`src/rtl/conv_window_ctrl_pkg.sv`:
```
// ---------------------------------------------------------------------------
// conv_pkg
// Shared definitions for the convolution window sequencer:
//   ctrl_state_t   - sequencer state encoding
//   SEL_TL..SEL_BR - pixel matrix 3x3 window select codes
//   WIN_PER_BLOCK  - number of 3x3 sub-windows in one 4x4 block
// ---------------------------------------------------------------------------
package conv_pkg;

    typedef enum logic [2:0] {
        IDLE     = 3'd0,
        WAIT_BUF = 3'd1,
        LOAD     = 3'd2,
        ISSUE    = 3'd3,
        NEXT     = 3'd4,
        DONE     = 3'd5
    } ctrl_state_t;

    // Window select codes; bit 1 picks rows 1-3, bit 0 picks cols 1-3.
    localparam logic [1:0] SEL_TL = 2'b00;
    localparam logic [1:0] SEL_TR = 2'b01;
    localparam logic [1:0] SEL_BL = 2'b10;
    localparam logic [1:0] SEL_BR = 2'b11;

    localparam int WIN_PER_BLOCK = 4;

    // The bottom-right window is always the last one handed out per block.
    function automatic logic is_last_window(input logic [1:0] win);
        return win == SEL_BR;
    endfunction

endpackage

```
`src/rtl/conv_window_ctrl_if.sv`:
```
// ---------------------------------------------------------------------------
// conv_window_ctrl_if
// Handshake bundle between the window sequencer and its datapath neighbours.
//   buffer_valid - line buffer holds a complete 4x4 block
//   buffer_ack   - block consumed, line buffer may advance
//   load_enable  - pixel matrix load strobe
//   select       - pixel matrix 3x3 window select
//   conv_valid   - window presented to the convolution unit
//   conv_ready   - convolution unit accepts the window
// master = sequencer side, slave = datapath side.
// ---------------------------------------------------------------------------
interface conv_window_ctrl_if;

    logic       buffer_valid;
    logic       buffer_ack;
    logic       load_enable;
    logic [1:0] select;
    logic       conv_valid;
    logic       conv_ready;

    modport master (
        input  buffer_valid,
        input  conv_ready,
        output buffer_ack,
        output load_enable,
        output select,
        output conv_valid
    );

    modport slave (
        output buffer_valid,
        output conv_ready,
        input  buffer_ack,
        input  load_enable,
        input  select,
        input  conv_valid
    );

endinterface

```
`src/rtl/conv_window_ctrl_counter.sv`:
```
// ---------------------------------------------------------------------------
// flex_counter
// Generic up counter with synchronous clear and programmable rollover.
//   clk, n_rst     - clock, asynchronous active-low reset
//   clear          - synchronous clear to zero (wins over count_enable)
//   count_enable   - advance by one
//   rollover_val   - last value before wrapping back to zero
//   count_out      - current count
//   rollover_flag  - count_out equals rollover_val
// ---------------------------------------------------------------------------
module flex_counter #(
    parameter int NUM_CNT_BITS = 4
) (
    input  logic                    clk,
    input  logic                    n_rst,
    input  logic                    clear,
    input  logic                    count_enable,
    input  logic [NUM_CNT_BITS-1:0] rollover_val,
    output logic [NUM_CNT_BITS-1:0] count_out,
    output logic                    rollover_flag
);

    logic [NUM_CNT_BITS-1:0] count_q;
    logic [NUM_CNT_BITS-1:0] count_d;

    // Clear has priority so a caller can hold the count at zero while idle.
    always_comb begin
        count_d = count_q;
        if (clear) begin
            count_d = '0;
        end else if (count_enable) begin
            count_d = (count_q == rollover_val) ? '0 : count_q + NUM_CNT_BITS'(1);
        end
    end

    // Count register.
    always_ff @(posedge clk or negedge n_rst) begin
        if (!n_rst) begin
            count_q <= '0;
        end else begin
            count_q <= count_d;
        end
    end

    assign count_out     = count_q;
    assign rollover_flag = (count_q == rollover_val);

endmodule

```
`src/rtl/conv_window_ctrl.sv`:
```
// ---------------------------------------------------------------------------
// conv_window_ctrl
// Sequences 4x4 pixel blocks through the 3x3 convolution unit: waits for the
// line buffer, pulses the matrix load, then hands out the four sub-windows
// (TL, TR, BL, BR) under a valid/ready handshake. Counts blocks per frame
// and pulses frame_done after the last window of the last block.
//   clk, n_rst  - clock, asynchronous active-low reset
//   start       - begin a frame (honoured only when idle)
//   abort       - synchronous abort back to idle, overrides everything
//   win_if      - line buffer / pixel matrix / convolution handshake
//   busy        - high whenever not idle
//   block_idx   - index of the current block in the frame
//   frame_done  - one-cycle pulse at frame completion
// ---------------------------------------------------------------------------
module conv_window_ctrl
    import conv_pkg::*;
#(
    parameter int NUM_BLOCKS = 16,
    parameter int BW         = (NUM_BLOCKS > 1) ? $clog2(NUM_BLOCKS) : 1
) (
    input  logic                      clk,
    input  logic                      n_rst,
    input  logic                      start,
    input  logic                      abort,
    conv_window_ctrl_if.master        win_if,
    output logic                      busy,
    output logic [BW-1:0]             block_idx,
    output logic                      frame_done
);

    localparam logic [BW-1:0] LAST_IDX = BW'(NUM_BLOCKS - 1);

    ctrl_state_t state_q, state_d;
    logic [1:0]  win_cnt_q, win_cnt_d;

    logic        busy_q, busy_d;
    logic        load_q, load_d;
    logic        conv_valid_q, conv_valid_d;
    logic [1:0]  select_q, select_d;
    logic        frame_done_q, frame_done_d;

    logic        last_block;
    logic        accept;
    logic        blk_clear;
    logic        blk_enable;

    assign accept = conv_valid_q & win_if.conv_ready;

    // Next-state and window counter. Abort forces idle from anywhere; the
    // window counter only moves on an accepted window and stops at BR.
    always_comb begin
        state_d   = state_q;
        win_cnt_d = win_cnt_q;
        if (abort) begin
            state_d   = IDLE;
            win_cnt_d = '0;
        end else begin
            case (state_q)
                IDLE: begin
                    win_cnt_d = '0;
                    if (start) begin
                        state_d = WAIT_BUF;
                    end
                end
                WAIT_BUF: begin
                    if (win_if.buffer_valid) begin
                        state_d = LOAD;
                    end
                end
                LOAD: begin
                    win_cnt_d = '0;
                    state_d   = ISSUE;
                end
                ISSUE: begin
                    if (accept) begin
                        if (is_last_window(win_cnt_q)) begin
                            state_d = NEXT;
                        end else begin
                            win_cnt_d = win_cnt_q + 2'd1;
                        end
                    end
                end
                NEXT: begin
                    state_d = last_block ? DONE : WAIT_BUF;
                end
                DONE: begin
                    state_d = IDLE;
                end
                default: begin
                    state_d   = IDLE;
                    win_cnt_d = '0;
                end
            endcase
        end
    end

    // Outputs are decoded from the upcoming state so that, once registered,
    // they line up exactly with the state they belong to.
    always_comb begin
        busy_d       = (state_d != IDLE);
        load_d       = (state_d == LOAD);
        conv_valid_d = (state_d == ISSUE);
        select_d     = (state_d == ISSUE) ? win_cnt_d : SEL_TL;
        frame_done_d = (state_d == DONE);
    end

    // State, window counter and registered outputs.
    always_ff @(posedge clk or negedge n_rst) begin
        if (!n_rst) begin
            state_q      <= IDLE;
            win_cnt_q    <= '0;
            busy_q       <= 1'b0;
            load_q       <= 1'b0;
            conv_valid_q <= 1'b0;
            select_q     <= SEL_TL;
            frame_done_q <= 1'b0;
        end else begin
            state_q      <= state_d;
            win_cnt_q    <= win_cnt_d;
            busy_q       <= busy_d;
            load_q       <= load_d;
            conv_valid_q <= conv_valid_d;
            select_q     <= select_d;
            frame_done_q <= frame_done_d;
        end
    end

    // Block counter clears on entry to idle (covers abort and frame end),
    // and never advances past the last block.
    assign blk_clear  = (state_d == IDLE);
    assign blk_enable = (state_q == NEXT) && !last_block && !abort;

    flex_counter #(
        .NUM_CNT_BITS (BW)
    ) u_block_cnt (
        .clk           (clk),
        .n_rst         (n_rst),
        .clear         (blk_clear),
        .count_enable  (blk_enable),
        .rollover_val  (LAST_IDX),
        .count_out     (block_idx),
        .rollover_flag (last_block)
    );

    assign busy               = busy_q;
    assign frame_done         = frame_done_q;
    assign win_if.load_enable = load_q;
    assign win_if.buffer_ack  = load_q;
    assign win_if.conv_valid  = conv_valid_q;
    assign win_if.select      = select_q;

endmodule

```
`src/flat_wrapper.sv`:
```
// flat-port wrapper written by rule: the top's interface ports become plain ports
module conv_window_ctrl_flat import conv_pkg::*;
#(
    parameter int NUM_BLOCKS = 16,
    parameter int BW         = (NUM_BLOCKS > 1) ? $clog2(NUM_BLOCKS) : 1
)
  (clk, n_rst, start, abort, busy, block_idx, frame_done, win_if_buffer_valid, win_if_conv_ready, win_if_buffer_ack, win_if_load_enable, win_if_select, win_if_conv_valid);
  conv_window_ctrl_if win_if_i ();
  input  logic clk;
  input  logic n_rst;
  input  logic start;
  input  logic abort;
  output logic busy;
  output logic [BW-1:0] block_idx;
  output logic frame_done;
  input wire logic [$bits(win_if_i.buffer_valid)-1:0] win_if_buffer_valid;
  input wire logic [$bits(win_if_i.conv_ready)-1:0] win_if_conv_ready;
  output wire logic [$bits(win_if_i.buffer_ack)-1:0] win_if_buffer_ack;
  output wire logic [$bits(win_if_i.load_enable)-1:0] win_if_load_enable;
  output wire logic [$bits(win_if_i.select)-1:0] win_if_select;
  output wire logic [$bits(win_if_i.conv_valid)-1:0] win_if_conv_valid;
  assign win_if_i.buffer_valid = win_if_buffer_valid;
  assign win_if_i.conv_ready = win_if_conv_ready;
  assign win_if_buffer_ack = win_if_i.buffer_ack;
  assign win_if_load_enable = win_if_i.load_enable;
  assign win_if_select = win_if_i.select;
  assign win_if_conv_valid = win_if_i.conv_valid;
  conv_window_ctrl #(.NUM_BLOCKS(NUM_BLOCKS), .BW(BW)) u_core (.clk(clk), .n_rst(n_rst), .start(start), .abort(abort), .win_if(win_if_i), .busy(busy), .block_idx(block_idx), .frame_done(frame_done));
endmodule
```
`config.mk`:
```
export PLATFORM = ihp-sg13g2
export DESIGN_NAME = conv_window_ctrl_flat
export DESIGN_NICKNAME = d
export VERILOG_FILES = /design/src/rtl/conv_window_ctrl_pkg.sv /design/src/rtl/conv_window_ctrl_if.sv /design/src/rtl/conv_window_ctrl_counter.sv /design/src/rtl/conv_window_ctrl.sv /design/src/flat_wrapper.sv
export SDC_FILE = /design/constraint.sdc
export NUM_CORES = 1
export LEC_CHECK = 0
export ABC_AREA = 0
export BUFFER_PORTS_ARGS = -buffer_cell sg13g2_buf_4
export CAP_MARGIN = 40
export CORE_AREA = 18 18 81 84
export DETAILED_ROUTE_END_ITERATION = 6
export DIE_AREA = 0 0 99 102
export PLACE_DENSITY = 0.56
export SLEW_MARGIN = 15
export SYNTH_ARGS = -nofsm -noshare
export SYNTH_HDL_FRONTEND = slang
export SYNTH_HIERARCHICAL = 1
export SYNTH_SLANG_ARGS = --single-unit
```
`constraint.sdc`:
```
create_clock -name clk -period 1.35 [get_ports clk]
set_clock_uncertainty 0.1 [all_clocks]
set_input_delay 0.135 -clock clk [delete_from_list [all_inputs] [get_ports clk]]
set_output_delay 0.135 -clock clk [all_outputs]
set_load 0.03 [all_outputs]
```
* Yosys cells after proc, flatten, opt, wreduce, memory -nomap -nowiden *
Cells that the tools add are included.

operators by class
  $add $sub $neg = 2
  equal/unequal tests = 10
  mux-type cells = 15
  bitwise logic cells = 1
  reductions and logical operators = 9

operators by type and width
  cell                 number
  $mux 3               6
  $pmux 3 s5           1
  $eq 3x2->1 const B   4
  $mux 4               3
  $eq 3x3->1 const B   3
  $mux 2               4
  $logic_not 3->1      2
  $add 4x1->4 const B  1
  $eq 4x4->1 const B   1
  $pmux 2 s2           1
  $eq 3x1->1 const B   1
  $reduce_bool 3->1    1
  $reduce_or 3->1      1
  $add 2x1->2 const B  1
  $eq 2x2->1 const B   1
  $logic_and 1x1->1    2
  $logic_not 1->1      2
  $reduce_bool 2->1    1
  $and 1x1->1          1

word-level totals
  register bits = 15
  bits of input ports = 6
  output and inout port bits = 11
  word-level logic and storage cells = 45

* Depth between registers and ports, before layout *
Gate-level depths: netlist of run 1.

  depth after elaboration = 7
  gate-level depth with buffers = 8
  gate-level depth less buffers = 8

* Hierarchy *
Netlist of run 1, hierarchy kept.

by module, submodules not included
  module            times used  cells an instance  area each (µm²)  seq. area each (µm²)
  conv_window_ctrl  1           61                 1,007.0          538.9
  flex_counter      1           28                 448.1            196.0

* Worst setup path before layout of run 1 *
OpenSTA, ideal clock, no wires.

  path type = reg-to-reg
  start = register u_core.u_block_cnt.count_q[0], in the netlist u_core/u_block_cnt/count_out[0]
  end = register u_core.u_block_cnt.count_q[1], in the netlist u_core/u_block_cnt/count_out[1]
  arrival = 1.147 ns
  data required time = 1.130 ns
  path slack = -0.018 ns
  cell stages (with the launch flop) = 9
  clock period less this slack = 1.368 ns
  path through = dfrbpq_1 -> xnor2_1 -> nand4_1 -> inv_1 -> nor2b_1 -> nor2b_1 -> mux2_2 -> a22oi_1 -> nor2_1

on the way
  elaborated cells on any way between the ends = 13
  classes of those cells = add/sub: 1; eq/ne: 1; mux: 6; reduce/logical: 5

RTL lines
  what                                RTL line                        text
  start, declared                     conv_window_ctrl_counter.sv:23  logic [NUM_CNT_BITS-1:0] count_q;
  start signal, assigned              conv_window_ctrl_counter.sv:41  count_q <= count_d;
  $eq 4x4->1                          conv_window_ctrl_counter.sv:46  assign rollover_flag = (count_q == rollover_val);
  net u_core.last_block               conv_window_ctrl.sv:42          logic last_block;
  $logic_not 1->1                     conv_window_ctrl.sv:131         assign blk_enable = (state_q == NEXT) && !last_block && !abort;
  $logic_and 1x1->1 (2 in series)     conv_window_ctrl.sv:131
  net u_core.blk_enable               conv_window_ctrl.sv:45          logic blk_enable;
  $reduce_bool 2->1 (no source line)  -

The timed path passes the listed nets, and every way through them passes these cells. The select of a mux whose other input is x is not followed.
A chain may end at the register's enable or synchronous reset.

* Final worst setup path of run 1 *
  start = register u_core.state_q[2]
  end = register u_core.u_block_cnt.count_q[3], in the netlist u_core/u_block_cnt/count_out[3]

on the way
  elaborated cells on any way between the ends = 16
  classes of those cells = eq/ne: 4; mux: 7; reduce/logical: 5

RTL lines
  what                                RTL line                 text
  start, declared                     conv_window_ctrl.sv:33   ctrl_state_t state_q, state_d;
  start signal, assigned              conv_window_ctrl.sv:118  state_q <= state_d;
  $eq 3x3->1                          conv_window_ctrl.sv:131
  $logic_and 1x1->1 (2 in series)     conv_window_ctrl.sv:131
  net u_core.blk_enable               conv_window_ctrl.sv:45
  $reduce_bool 2->1 (no source line)  -

The timed path passes the listed nets, and every way through them passes these cells.

==> key figures, run 1 <==
Place
  • I/O Buffers: 16
  • Final GP Congestion: 0.464
  • DPL Wire Length: 1860 um

Global route
  • Grt total ovfl: 0
  • GRT Util Overall: under 10%
  • Initial antenna violation count: 0
  • First-pass GRT wire length: 4000 um
  • Largest net degree at the start of global routing: 9
  • Vias in the first global route: about 700

Drt
  • DRT iter0 DRCs: 42
  • DR pass1 iterations: 4
  • Vias post-DR: 687
  • Drt drc: 0
  • Vias per inst: 5.63
  • Wire length per cell: 20.7 um
  • Drt total wl: 2520 um
  • Post-DRT Antenna Nets: 0

Floorplan
  • Row count: 17
  • Core Area: 4010 um^2
  • Die ar.: 10100 um^2
  • Tapcells: 0
  • Initial Utilization: 36.3%
  • IO Pins: 17
  • Chip width: 99 um
  • Die H: 102 um

Synth
  • Top FF cell, synth: dfrbpq_1
  • Synthesized cell area: 1460 um^2
  • Largest area contributor in the netlist: dfrbpq_1
  • Top-area cell type share of the netlist area: 50.5%
  • Post-synthesis sequential area ratio: 50.5%
  • Syn avg cell area: 16.3 um^2
  • Ys Warns: 5
  • Largest cells by area after synthesis: dfrbpq_1, a21oi_1, xnor2_1
  • Post-synth top cells: dfrbpq_1, a21oi_1, nor2_1
  • Mapped Cells: 89
  • Synth unique cells: 24
  • Flops & latches, synth: 15
  • Most common cell in the netlist: dfrbpq_1

Setup path
  • CP max stage cell: dfrbpq_1
  • Worst Path Max Fanout: 5
  • Reg2reg end: u_core/u_block_cnt/count_out[3]
  • CP Capture Type: flop
  • Crit path kind: flop to flop
  • Data arrival time of the worst path: 1.17 ns
  • CP required: 1.32 ns
  • R2R Path Start: u_core/state_q[2]
  • Worst Reg-to-Reg Cells: 7
  • Crit path launch type: flop
  • Critical Path Max Stage Delay: about 0.2 ns
  • Critical path cell sequence: nand2b_1, nor3_2, nor2b_2, nand4_1, xnor2_1, o21ai_1, nor2_1
  • R2R Setup Slk: 0.15 ns

Timing
  • F_max: 832 MHz
  • Slew Limit Fails: 0
  • Fin. Hold Viols: 0
  • Final setup TNS: 0 ns
  • # setup viols final: 0
  • Hold_ws: 0.0694 ns
  • Least-Margin Pin Slew: between 0.2 and 0.25 ns
  • Rel. slew slack: 91.5%
  • Final Cycle Share: 89.0%
  • Max-fanout violation count: 0
  • Final Critical Period: 1.20 ns
  • RSZ-0062 raised after global routing: no

Clock tree
  • CTS Buf Count: 5
  • CTS root buffer: buf_2
  • Post-CTS Setup Bufs: 0
  • Clock Latency Late Sink: 0.18 ns
  • CTS Sinks: 15
  • Reg clk slew, reported paths: around 0.05 ns
  • Maximum clock insertion buffer count: 2
  • H-tree depth: 2
  • TritonCTS clock tree: done

Finish
  • # diodes: 0
  • Filler cell count: 260
  • Synth-to-Final Area Change: 24.8%
  • Final #Nets: 127
  • Ratio of cells with drive above 1 in the final layout: 20.5%

Flow run
  • Max cap viols: 0

Pwr
  • PwrDens: 482 nW/um^2
  • VDD IR max: 2070 uV
  • Leakage Power: 143 nW

Run status
  • Status: finished clean

Worst hold path
  • Worst hold path class: input port to asynchronous set/reset pin
## cells by family (layout without fill, tap and decap cells)
family / count (synthesis) / count (layout) / synth area share (%)
flip-flops: 15 / 15 / 50.5
XOR/XNOR: 6 / 6 / 5.99
other: 1 / 4 / 0.499
buffers and inverters: 9 / 39 / 5.99
AO/OA/AOI/OAI: 17 / 17 / 11.0
AND/OR/NAND/NOR: 40 / 40 / 24.7
multiplexers: 1 / 1 / 1.37
## timing repair
action                     4_1_cts  5_1_grt
resized for setup                0        2
hold buffers                     2        0
setup endpoints to repair        0        3
hold endpoints to repair         2        0
## flip-flops by register name (all words and copies together) (netlist names)
register                      count
u_core/u_block_cnt/count_out      4
u_core/state_q                    3
u_core/win_cnt_q                  2
u_core/win_if.select              2
u_core/busy                       1
u_core/frame_done                 1
u_core/win_if.buffer_ack          1
u_core/win_if.conv_valid          1
## final cells by class
cell class / count / area, um^2 / share of cell area, %
Clock inverter: 1 / 5.44 / 0.300
Multi-Input combinational cell: 64 / 637 / 35.1
Sequential cell: 15 / 737 / 40.6
Tie cell: 4 / 29.0 / 1.60
Inverter: 6 / 32.7 / 1.80
Clock buffer: 7 / 59.9 / 3.30
Timing Repair Buffer: 25 / 316 / 17.4
## layer usage
layer	wire length [um]	track usage [%]
Metal2	1210	9.07
Metal3	1200	6.61
Metal4	104	0
Metal5	0	0
## metrics by stage
stage | setup WS, ns | instances | cell area [um^2] | util [%] | power [mW]
final | 0.148 | 122 | 1820 | 45.3 | 0.876
after global routing | 0.0408 | 122 | 1820 | 45.3 | 0.916
after CTS | 0.0459 | 122 | 1810 | 45.0 | 0.888
after detailed placement | 0.0592 | 112 | 1710 | 42.6 | 0.686
after global placement | 0.0676 | 112 | 1710 | 42.6 | 0.687
after floorplan | 0.00980 | 92 | 1480 | - | 0.660
## cell usage in the layout, fill, tap and decap left out, drive strengths merged, types with 2 or more instances in the layout
cell / instances
a21oi: 11
and2: 3
buf: 30
dfrbpq: 15
dlygate4sd3: 2
inv: 7
nand2: 5
nand2b: 4
nand3: 2
nand4: 3
nor2: 8
nor2b: 4
nor3: 5
o21ai: 4
or2: 2
tiehi: 4
xnor2: 6
## power by group
part,internal (mW),switching [mW]
Sequential,0.610,0.00305
Clock,0.0919,0.103
Combinational,0.0293,0.0384
Total,0.732,0.144
## how the worst max path moves through the flow
stage	slack, ns	to	startpoint
2_1_floorplan	0.01	u_core/u_block_cnt/count_out[1]	u_core/u_block_cnt/count_out[1]
3_3_place_gp	0.07	u_core/u_block_cnt/count_out[3]	u_core/state_q[1]
3_5_place_dp	0.06	u_core/u_block_cnt/count_out[3]	u_core/state_q[1]
4_1_cts	0.05	u_core/u_block_cnt/count_out[3]	u_core/state_q[2]
5_1_grt	0.04	u_core/u_block_cnt/count_out[3]	u_core/state_q[1]
6_report	0.15	u_core/u_block_cnt/count_out[3]	u_core/state_q[2]
## critical path: cells and delay by family (launching register included)
kind	cells	cell delay [ns]
compound gates	1	0.06
simple gates	5	0.62
xor+xnor	1	0.10
flops	1	0.20
(Power assumes the default switching activity.)
==> run 2, diff against run 1 <==
--- a/config.mk
+++ b/config.mk
@@ -12,6 +12,7 @@
 export DETAILED_ROUTE_END_ITERATION = 6
 export DIE_AREA = 0 0 99 102
 export PLACE_DENSITY = 0.56
+export RECOVER_POWER = 100
 export SLEW_MARGIN = 15
 export SYNTH_ARGS = -nofsm -noshare
 export SYNTH_HDL_FRONTEND = slang
==> run 2 against run 1 <==
Flip-flop and latch count did not move. Critical endpoint is now u_core/u_block_cnt/count_out[1]. Wire length shrank 0.71%. Die area unchanged. Global-route usage did not move. Register-to-register slack worse by 0.03 ns. Critical path type unchanged. Maximum frequency decreased by 2.6%. Count of clock-buffer cells in the layout is the same. Total power decreased by 0.64%. Clock power is essentially flat. Combinational power down 7.1%.
==> key figures, run 2 (synthesized netlist as in run 1, its figures left out) <==
Clock tree
  • Reg clk slew, reported paths: 0.05 ns (about the same)
  • Clock Latency Late Sink: 0.18 ns (about the same)
  • CTS Sinks: 15 (unchanged)
  • CTS Buf Count: 5 (unchanged)
  • H-tree depth: 2 (unchanged)
  • TritonCTS clock tree: done
  • Maximum clock insertion buffer count: 2 (unchanged)
  • CTS root buffer: buf_2

Place
  • Final GP Congestion: 0.464 (unchanged)
  • I/O Buffers: 16 (unchanged)
  • Dpl cell area: 1710 um^2 (unchanged)
  • DPL Wire Length: 1860 um (unchanged)

Run status
  • Status: finished clean

Global route
  • Largest net degree at the start of global routing: 9 (unchanged)
  • Initial antenna violation count: 0 (unchanged)
  • First-pass GRT wire length: 4000 um (unchanged)
  • Grt total ovfl: 0 (unchanged)
  • Vias in the first global route: 689 (unchanged)
  • GRT Util Overall: 3.87% (unchanged)

Drt
  • DR pass1 iterations: 4 (unchanged)
  • Vias per inst: 5.58 (-0.87%)
  • Drt total wl: 2500 um (-0.71%)
  • Post-DRT Antenna Nets: 0 (unchanged)
  • Wire length per cell: 20.5 um (-0.71%)
  • Drt drc: 0 (unchanged)
  • DRT iter0 DRCs: 40 (-4.8%)
  • Vias post-DR: 681 (-0.87%)

Floorplan
  • Tapcells: 0 (unchanged)
  • Initial Utilization: 36.3% (unchanged)
  • IO Pins: 17 (unchanged)
  • Core Area: 4010 um^2 (unchanged)
  • Chip width: 99 um (unchanged)
  • Row count: 17 (unchanged)
  • Die H: 102 um (unchanged)
  • Die ar.: 10100 um^2 (unchanged)

Timing
  • Rel. slew slack: 90.7% (-0.85 points)
  • Least-Margin Pin Slew: 0.234 ns (+0.0214 ns)
  • RSZ-0062 raised after global routing: no
  • Final setup TNS: 0 ns (unchanged)
  • F_max: 811 MHz (-2.6%)
  • Final Cycle Share: 91.4% (+2.4 points)
  • # setup viols final: 0 (unchanged)
  • Fin. Hold Viols: 0 (unchanged)
  • Final Critical Period: 1.23 ns (+0.0318 ns)
  • Max-fanout violation count: 0 (unchanged)
  • Slew Limit Fails: 0 (unchanged)

Finish
  • Ratio of cells with drive above 1 in the final layout: 10.7% (-9.8 points)
  • Synth-to-Final Area Change: 19.2%
  • Layout Utilization: 43.3% (-2.0 points)
  • Post-route cell area: 1730 um^2 (-4.5%)
  • Final #Nets: 127 (unchanged)
  • Commonest non-fill, non-tap cell in the layout: buf_1
  • # diodes: 0 (unchanged)
  • Most frequent cells in the layout: buf_1, dfrbpq_1, a21oi_1
  • Max reg flops: 4 (unchanged)

Pwr
  • PwrDens: 502 nW/um^2 (+4.0%)
  • VDD IR max: 2030 uV (-1.8%)
  • Leakage Power: 145 nW (+1.8%)

Setup path
  • R2R Setup Slk: 0.12 ns (-0.03 ns)
  • CP Capture Type: flop
  • CP required: 1.32 ns (about the same)
  • Crit path launch type: flop
  • Crit path kind: flop to flop
  • Data arrival time of the worst path: 1.21 ns (+0.04 ns)
  • Worst Path Max Fanout: 8 (+3)

Worst hold path
  • Worst hold path class: input port to flop

Flow run
  • Max cap viols: 0 (unchanged)
-- run 2: final timing paths --
path	start	to	cells past startpoint
worst max-delay path	u_core/u_block_cnt/count_out[0]	u_core/u_block_cnt/count_out[1]	8
worst min-delay path	abort	u_core/frame_done	3
worst max register to register	u_core/u_block_cnt/count_out[0]	u_core/u_block_cnt/count_out[1]	8
worst min register to register	u_core/state_q[0]	u_core/frame_done	2
max in group asynchronous	n_rst	u_core/win_if.select[1]	2
min in group asynchronous	n_rst	u_core/win_cnt_q[1]	1
-- run 2: worst max-delay path, stage by stage, from the launching register on --
cell	delay [ns]
dfrbpq_1	0.27
xnor2_1	0.13
nand4_1	0.15
inv_1	0.09
nor2b_2	0.06
nor2b_1	0.08
mux2_2	0.13
a22oi_1	0.07
nor2_1	0.04
-- run 2: metrics by stage --
step | power, mW | cells | hold slack [ns] | setup slack [ns]
finish | 0.870 | 122 | 0.0945 | 0.116
CTS | 0.888 | 122 | 0.0578 | 0.0459
floorplan | 0.660 | 92 | 0.0877 | 0.00980
global placement | 0.687 | 112 | 0.203 | 0.0676
detailed placement | 0.686 | 112 | 0.195 | 0.0592
global route | 0.910 | 122 | 0.0710 | 0.0286
-- run 2: timing repair --
item / CTS / global route
hold buffers: 2 / 0
endpoints found under the setup margin: 0 / 3
setup buffers: 0 / 0
gates resized for setup: 0 / 2
hold endpoints to repair: 2 / 0
-- run 2: area by class of cell --
cell class / instances / area, um^2
tie: 4 / 29.0
multi-input combinational: 64 / 637
sequential: 15 / 735
fill: 266 / 2280
timing repair buffer: 25 / 236
clock inverter: 1 / 5.44
clock buffer: 7 / 59.9
inverter: 6 / 32.7
-- run 2: per-layer routing --
metal   global-route usage (%)  up-vias  routed length, um
Metal1                       -      372                  -
Metal4                       0        0                 91
Metal5                       0        -                  0
Metal3                    6.61       14               1190
Metal2                    9.07      295               1220
-- run 2: where the power goes --
group	internal [mW]	switching, mW	total (mW)
Sequential	0.610	0.00266	0.613
Clock	0.0919	0.102	0.194
Combinational	0.0242	0.0386	0.0628
==> run 3, diff against run 2 <==
--- a/config.mk
+++ b/config.mk
@@ -6,12 +6,13 @@
 export NUM_CORES = 1
 export LEC_CHECK = 0
 export ABC_AREA = 0
-export BUFFER_PORTS_ARGS = -buffer_cell sg13g2_buf_4
 export CAP_MARGIN = 40
 export CORE_AREA = 18 18 81 84
+export CTS_BUF_LIST = sg13g2_buf_8 sg13g2_buf_16
 export DETAILED_ROUTE_END_ITERATION = 6
 export DIE_AREA = 0 0 99 102
-export PLACE_DENSITY = 0.56
+export DONT_BUFFER_PORTS = 1
+export PLACE_DENSITY = 0.51
 export RECOVER_POWER = 100
 export SLEW_MARGIN = 15
 export SYNTH_ARGS = -nofsm -noshare
==> run 3 against run 2 <==
Flip-flop and latch count unchanged. Combinational power is 24% lower. Maximum frequency rose by 1.6%. Cell count is 9.8% lower. Wire length up 1.2%. Largest power group unchanged. Die area is the same. Hold slack lost 0.055 ns.
==> key figures, run 3 (synthesized netlist as in run 1, its figures left out) <==
Run status
  • Status: finished clean

Timing
  • # setup viols final: 0 (unchanged)
  • Hold_ws: 0.0398 ns (-0.0547 ns)
  • Final setup TNS: 0 ns (unchanged)
  • Fin. Hold Viols: 0 (unchanged)
  • Slew Limit Fails: 0 (unchanged)
  • Final Critical Period: 1.21 ns (-0.0198 ns)
  • F_max: 824 MHz (+1.6%)
  • Max-fanout violation count: 0 (unchanged)
  • Final Cycle Share: 89.9% (-1.5 points)
  • RSZ-0062 raised after global routing: no
  • Least-Margin Pin Slew: 0.262 ns (+0.0281 ns)
  • Rel. slew slack: 89.5% (-1.1 points)

Clock tree
  • Clock Latency Late Sink: 0.14 ns (-0.04 ns)
  • CTS root buffer: buf_8
  • Post-CTS Setup Bufs: 0 (unchanged)
  • TritonCTS clock tree: done
  • Maximum clock insertion buffer count: 2 (unchanged)
  • H-tree depth: 2 (unchanged)
  • CTS Sinks: 15 (unchanged)
  • Reg clk slew, reported paths: 0.03 ns (-0.02 ns)
  • CTS Buf Count: 5 (unchanged)

Setup path
  • R2R Path Start: u_core/state_q[1]
  • Crit path launch type: flop
  • Worst Reg-to-Reg Cells: 7 (-1)
  • R2R Setup Slk: 0.14 ns (+0.02 ns)
  • Worst Path Max Fanout: 5 (-3)
  • Reg2reg end: u_core/u_block_cnt/count_out[3]
  • Crit path kind: flop to flop
  • CP Capture Type: flop
  • CP required: 1.27 ns (-0.05 ns)
  • Data arrival time of the worst path: 1.13 ns (-0.08 ns)

Finish
  • Commonest non-fill, non-tap cell in the layout: dfrbpq_1
  • Synth-to-Final Area Change: 15.0%
  • Layout Utilization: 41.7% (-1.5 points)
  • Filler cell count: 260 (-2.3%)
  • Post-route cell area: 1670 um^2 (-3.6%)
  • # diodes: 0 (unchanged)
  • Max reg flops: 4 (unchanged)
  • Ratio of cells with drive above 1 in the final layout: 6.36% (-4.3 points)
  • Final #Nets: 115 (-9.4%)
  • Most frequent cells in the layout: dfrbpq_1, buf_1, a21oi_1

Floorplan
  • Tapcells: 0 (unchanged)
  • Row count: 17 (unchanged)
  • Die H: 102 um (unchanged)
  • IO Pins: 17 (unchanged)
  • Initial Utilization: 36.3% (unchanged)
  • Die ar.: 10100 um^2 (unchanged)
  • Core Area: 4010 um^2 (unchanged)
  • Chip width: 99 um (unchanged)

Global route
  • Largest net degree at the start of global routing: 16 (+7)
  • First-pass GRT wire length: 4060 um (+1.4%)
  • Vias in the first global route: 667 (-3.2%)
  • GRT Util Overall: 3.91% (+0.042 points)
  • Grt total ovfl: 0 (unchanged)
  • Initial antenna violation count: 0 (unchanged)

Worst hold path
  • Worst hold path class: input port to flop
  • Hold Path Stages: 2 (-1)
  • Hold_sp: abort
  • Worst Hold Endpoint: u_core/state_q[1]

Drt
  • Wire length per cell: 23.0 um (+12%)
  • Drt total wl: 2530 um (+1.2%)
  • Vias post-DR: 657 (-3.5%)
  • DR pass1 iterations: 4 (unchanged)
  • Drt drc: 0 (unchanged)
  • Vias per inst: 5.97 (+7.0%)
  • DRT iter0 DRCs: 40 (unchanged)
  • Post-DRT Antenna Nets: 0 (unchanged)

Place
  • Dpl cell area: 1490 um^2 (-13%)
  • Final GP Congestion: 0.474 (+2.3%)
  • DPL Wire Length: 1840 um (-1.3%)
  • I/O Buffers: 0 (-16)

Pwr
  • Leakage Power: 150 nW (+3.4%)
  • Clock power frac: 38.4% (+16 points)
  • VDD IR max: 2490 uV (+22%)
  • PwrDens: 650 nW/um^2 (+30%)
  • Switching share of power: 16.3% (-0.22 points)
  • Combinational power share: 4.4% (-2.8 points)
  • Sequential power share: 57.2% (-13 points)
  • Sw Pwr: 177 uW (+23%)
  • Tot Pwr: 1.09 mW (+25%)
  • Int Power: 910 uW (+25%)

Flow run
  • Max cap viols: 0 (unchanged)
-- run 3: cell count changes in the layout (fill, tap and decap cells not counted) --
cell and change:
buf_8 +5, buf_4 -5, nor3_2 -1, inv_1 +2, nor3_1 +1, buf_1 -9, buf_2 -5
-- run 3: metrics by stage --
| step | cells | setup slack (ns) |
|---|---|---|
| final | 110 | 0.136 |
| after global routing | 110 | 0.00735 |
| after CTS | 108 | 0.0996 |
| after detailed placement | 98 | 0.106 |
| after global placement | 98 | 0.126 |
| after floorplan | 92 | 0.00980 |
-- run 3: layout make-up --
type,count,area [um^2],area share [%]
sequential,15,735,43.9
inverter,6,32.7,1.95
multi-input combinational,64,630,37.6
tie,4,29.0,1.74
timing repair buffer,13,112,6.72
clock buffer,5,118,7.05
clock inverter,3,16.3,0.976
-- run 3: worst max path at each step --
stage	to	cells after the start	startpoint
detailed placement	u_core/u_block_cnt/count_out[3]	7	u_core/state_q[1]
finish	u_core/u_block_cnt/count_out[3]	7	u_core/state_q[1]
global placement	u_core/u_block_cnt/count_out[3]	7	u_core/state_q[2]
CTS	u_core/u_block_cnt/count_out[3]	7	u_core/state_q[2]
floorplan	u_core/u_block_cnt/count_out[1]	8	u_core/u_block_cnt/count_out[1]
global route	u_core/u_block_cnt/count_out[3]	7	u_core/state_q[2]
-- run 3: per-layer routing --
layer   vias to the layer above  global-route usage [%]  wire length, um  share of wire (%)
Metal5                        -                       0                0                  0
Metal4                        0                       0               63                2.5
Metal1                      350                       -                -                  -
Metal3                       14                    6.47             1160                 46
Metal2                      293                    9.45             1310                 52
-- run 3: power groups by stage --
stage	logic [mW]	clock network (mW)	registers, mW
floorplan	0.0317	0	0.629
global placement	0.0366	0	0.628
detailed placement	0.0367	0	0.628
CTS	0.0470	0.423	0.623
global route	0.0550	0.445	0.623
finish	0.0475	0.418	0.622
-- run 3: timing repair --
action | 4_1_cts | 5_1_grt
endpoints found under the hold margin | 18 | 0
gates resized for setup | 0 | 1
endpoints found under the setup margin | 0 | 2
hold buffers | 2 | 0
-- run 3: critical path: stages (launching register included) --
cell	delay, ns
dfrbpq_1	0.17
nand2b_1	0.13
nor3_1	0.14
nor2b_2	0.18
nand4_1	0.15
xnor2_1	0.10
o21ai_1	0.06
nor2_1	0.05
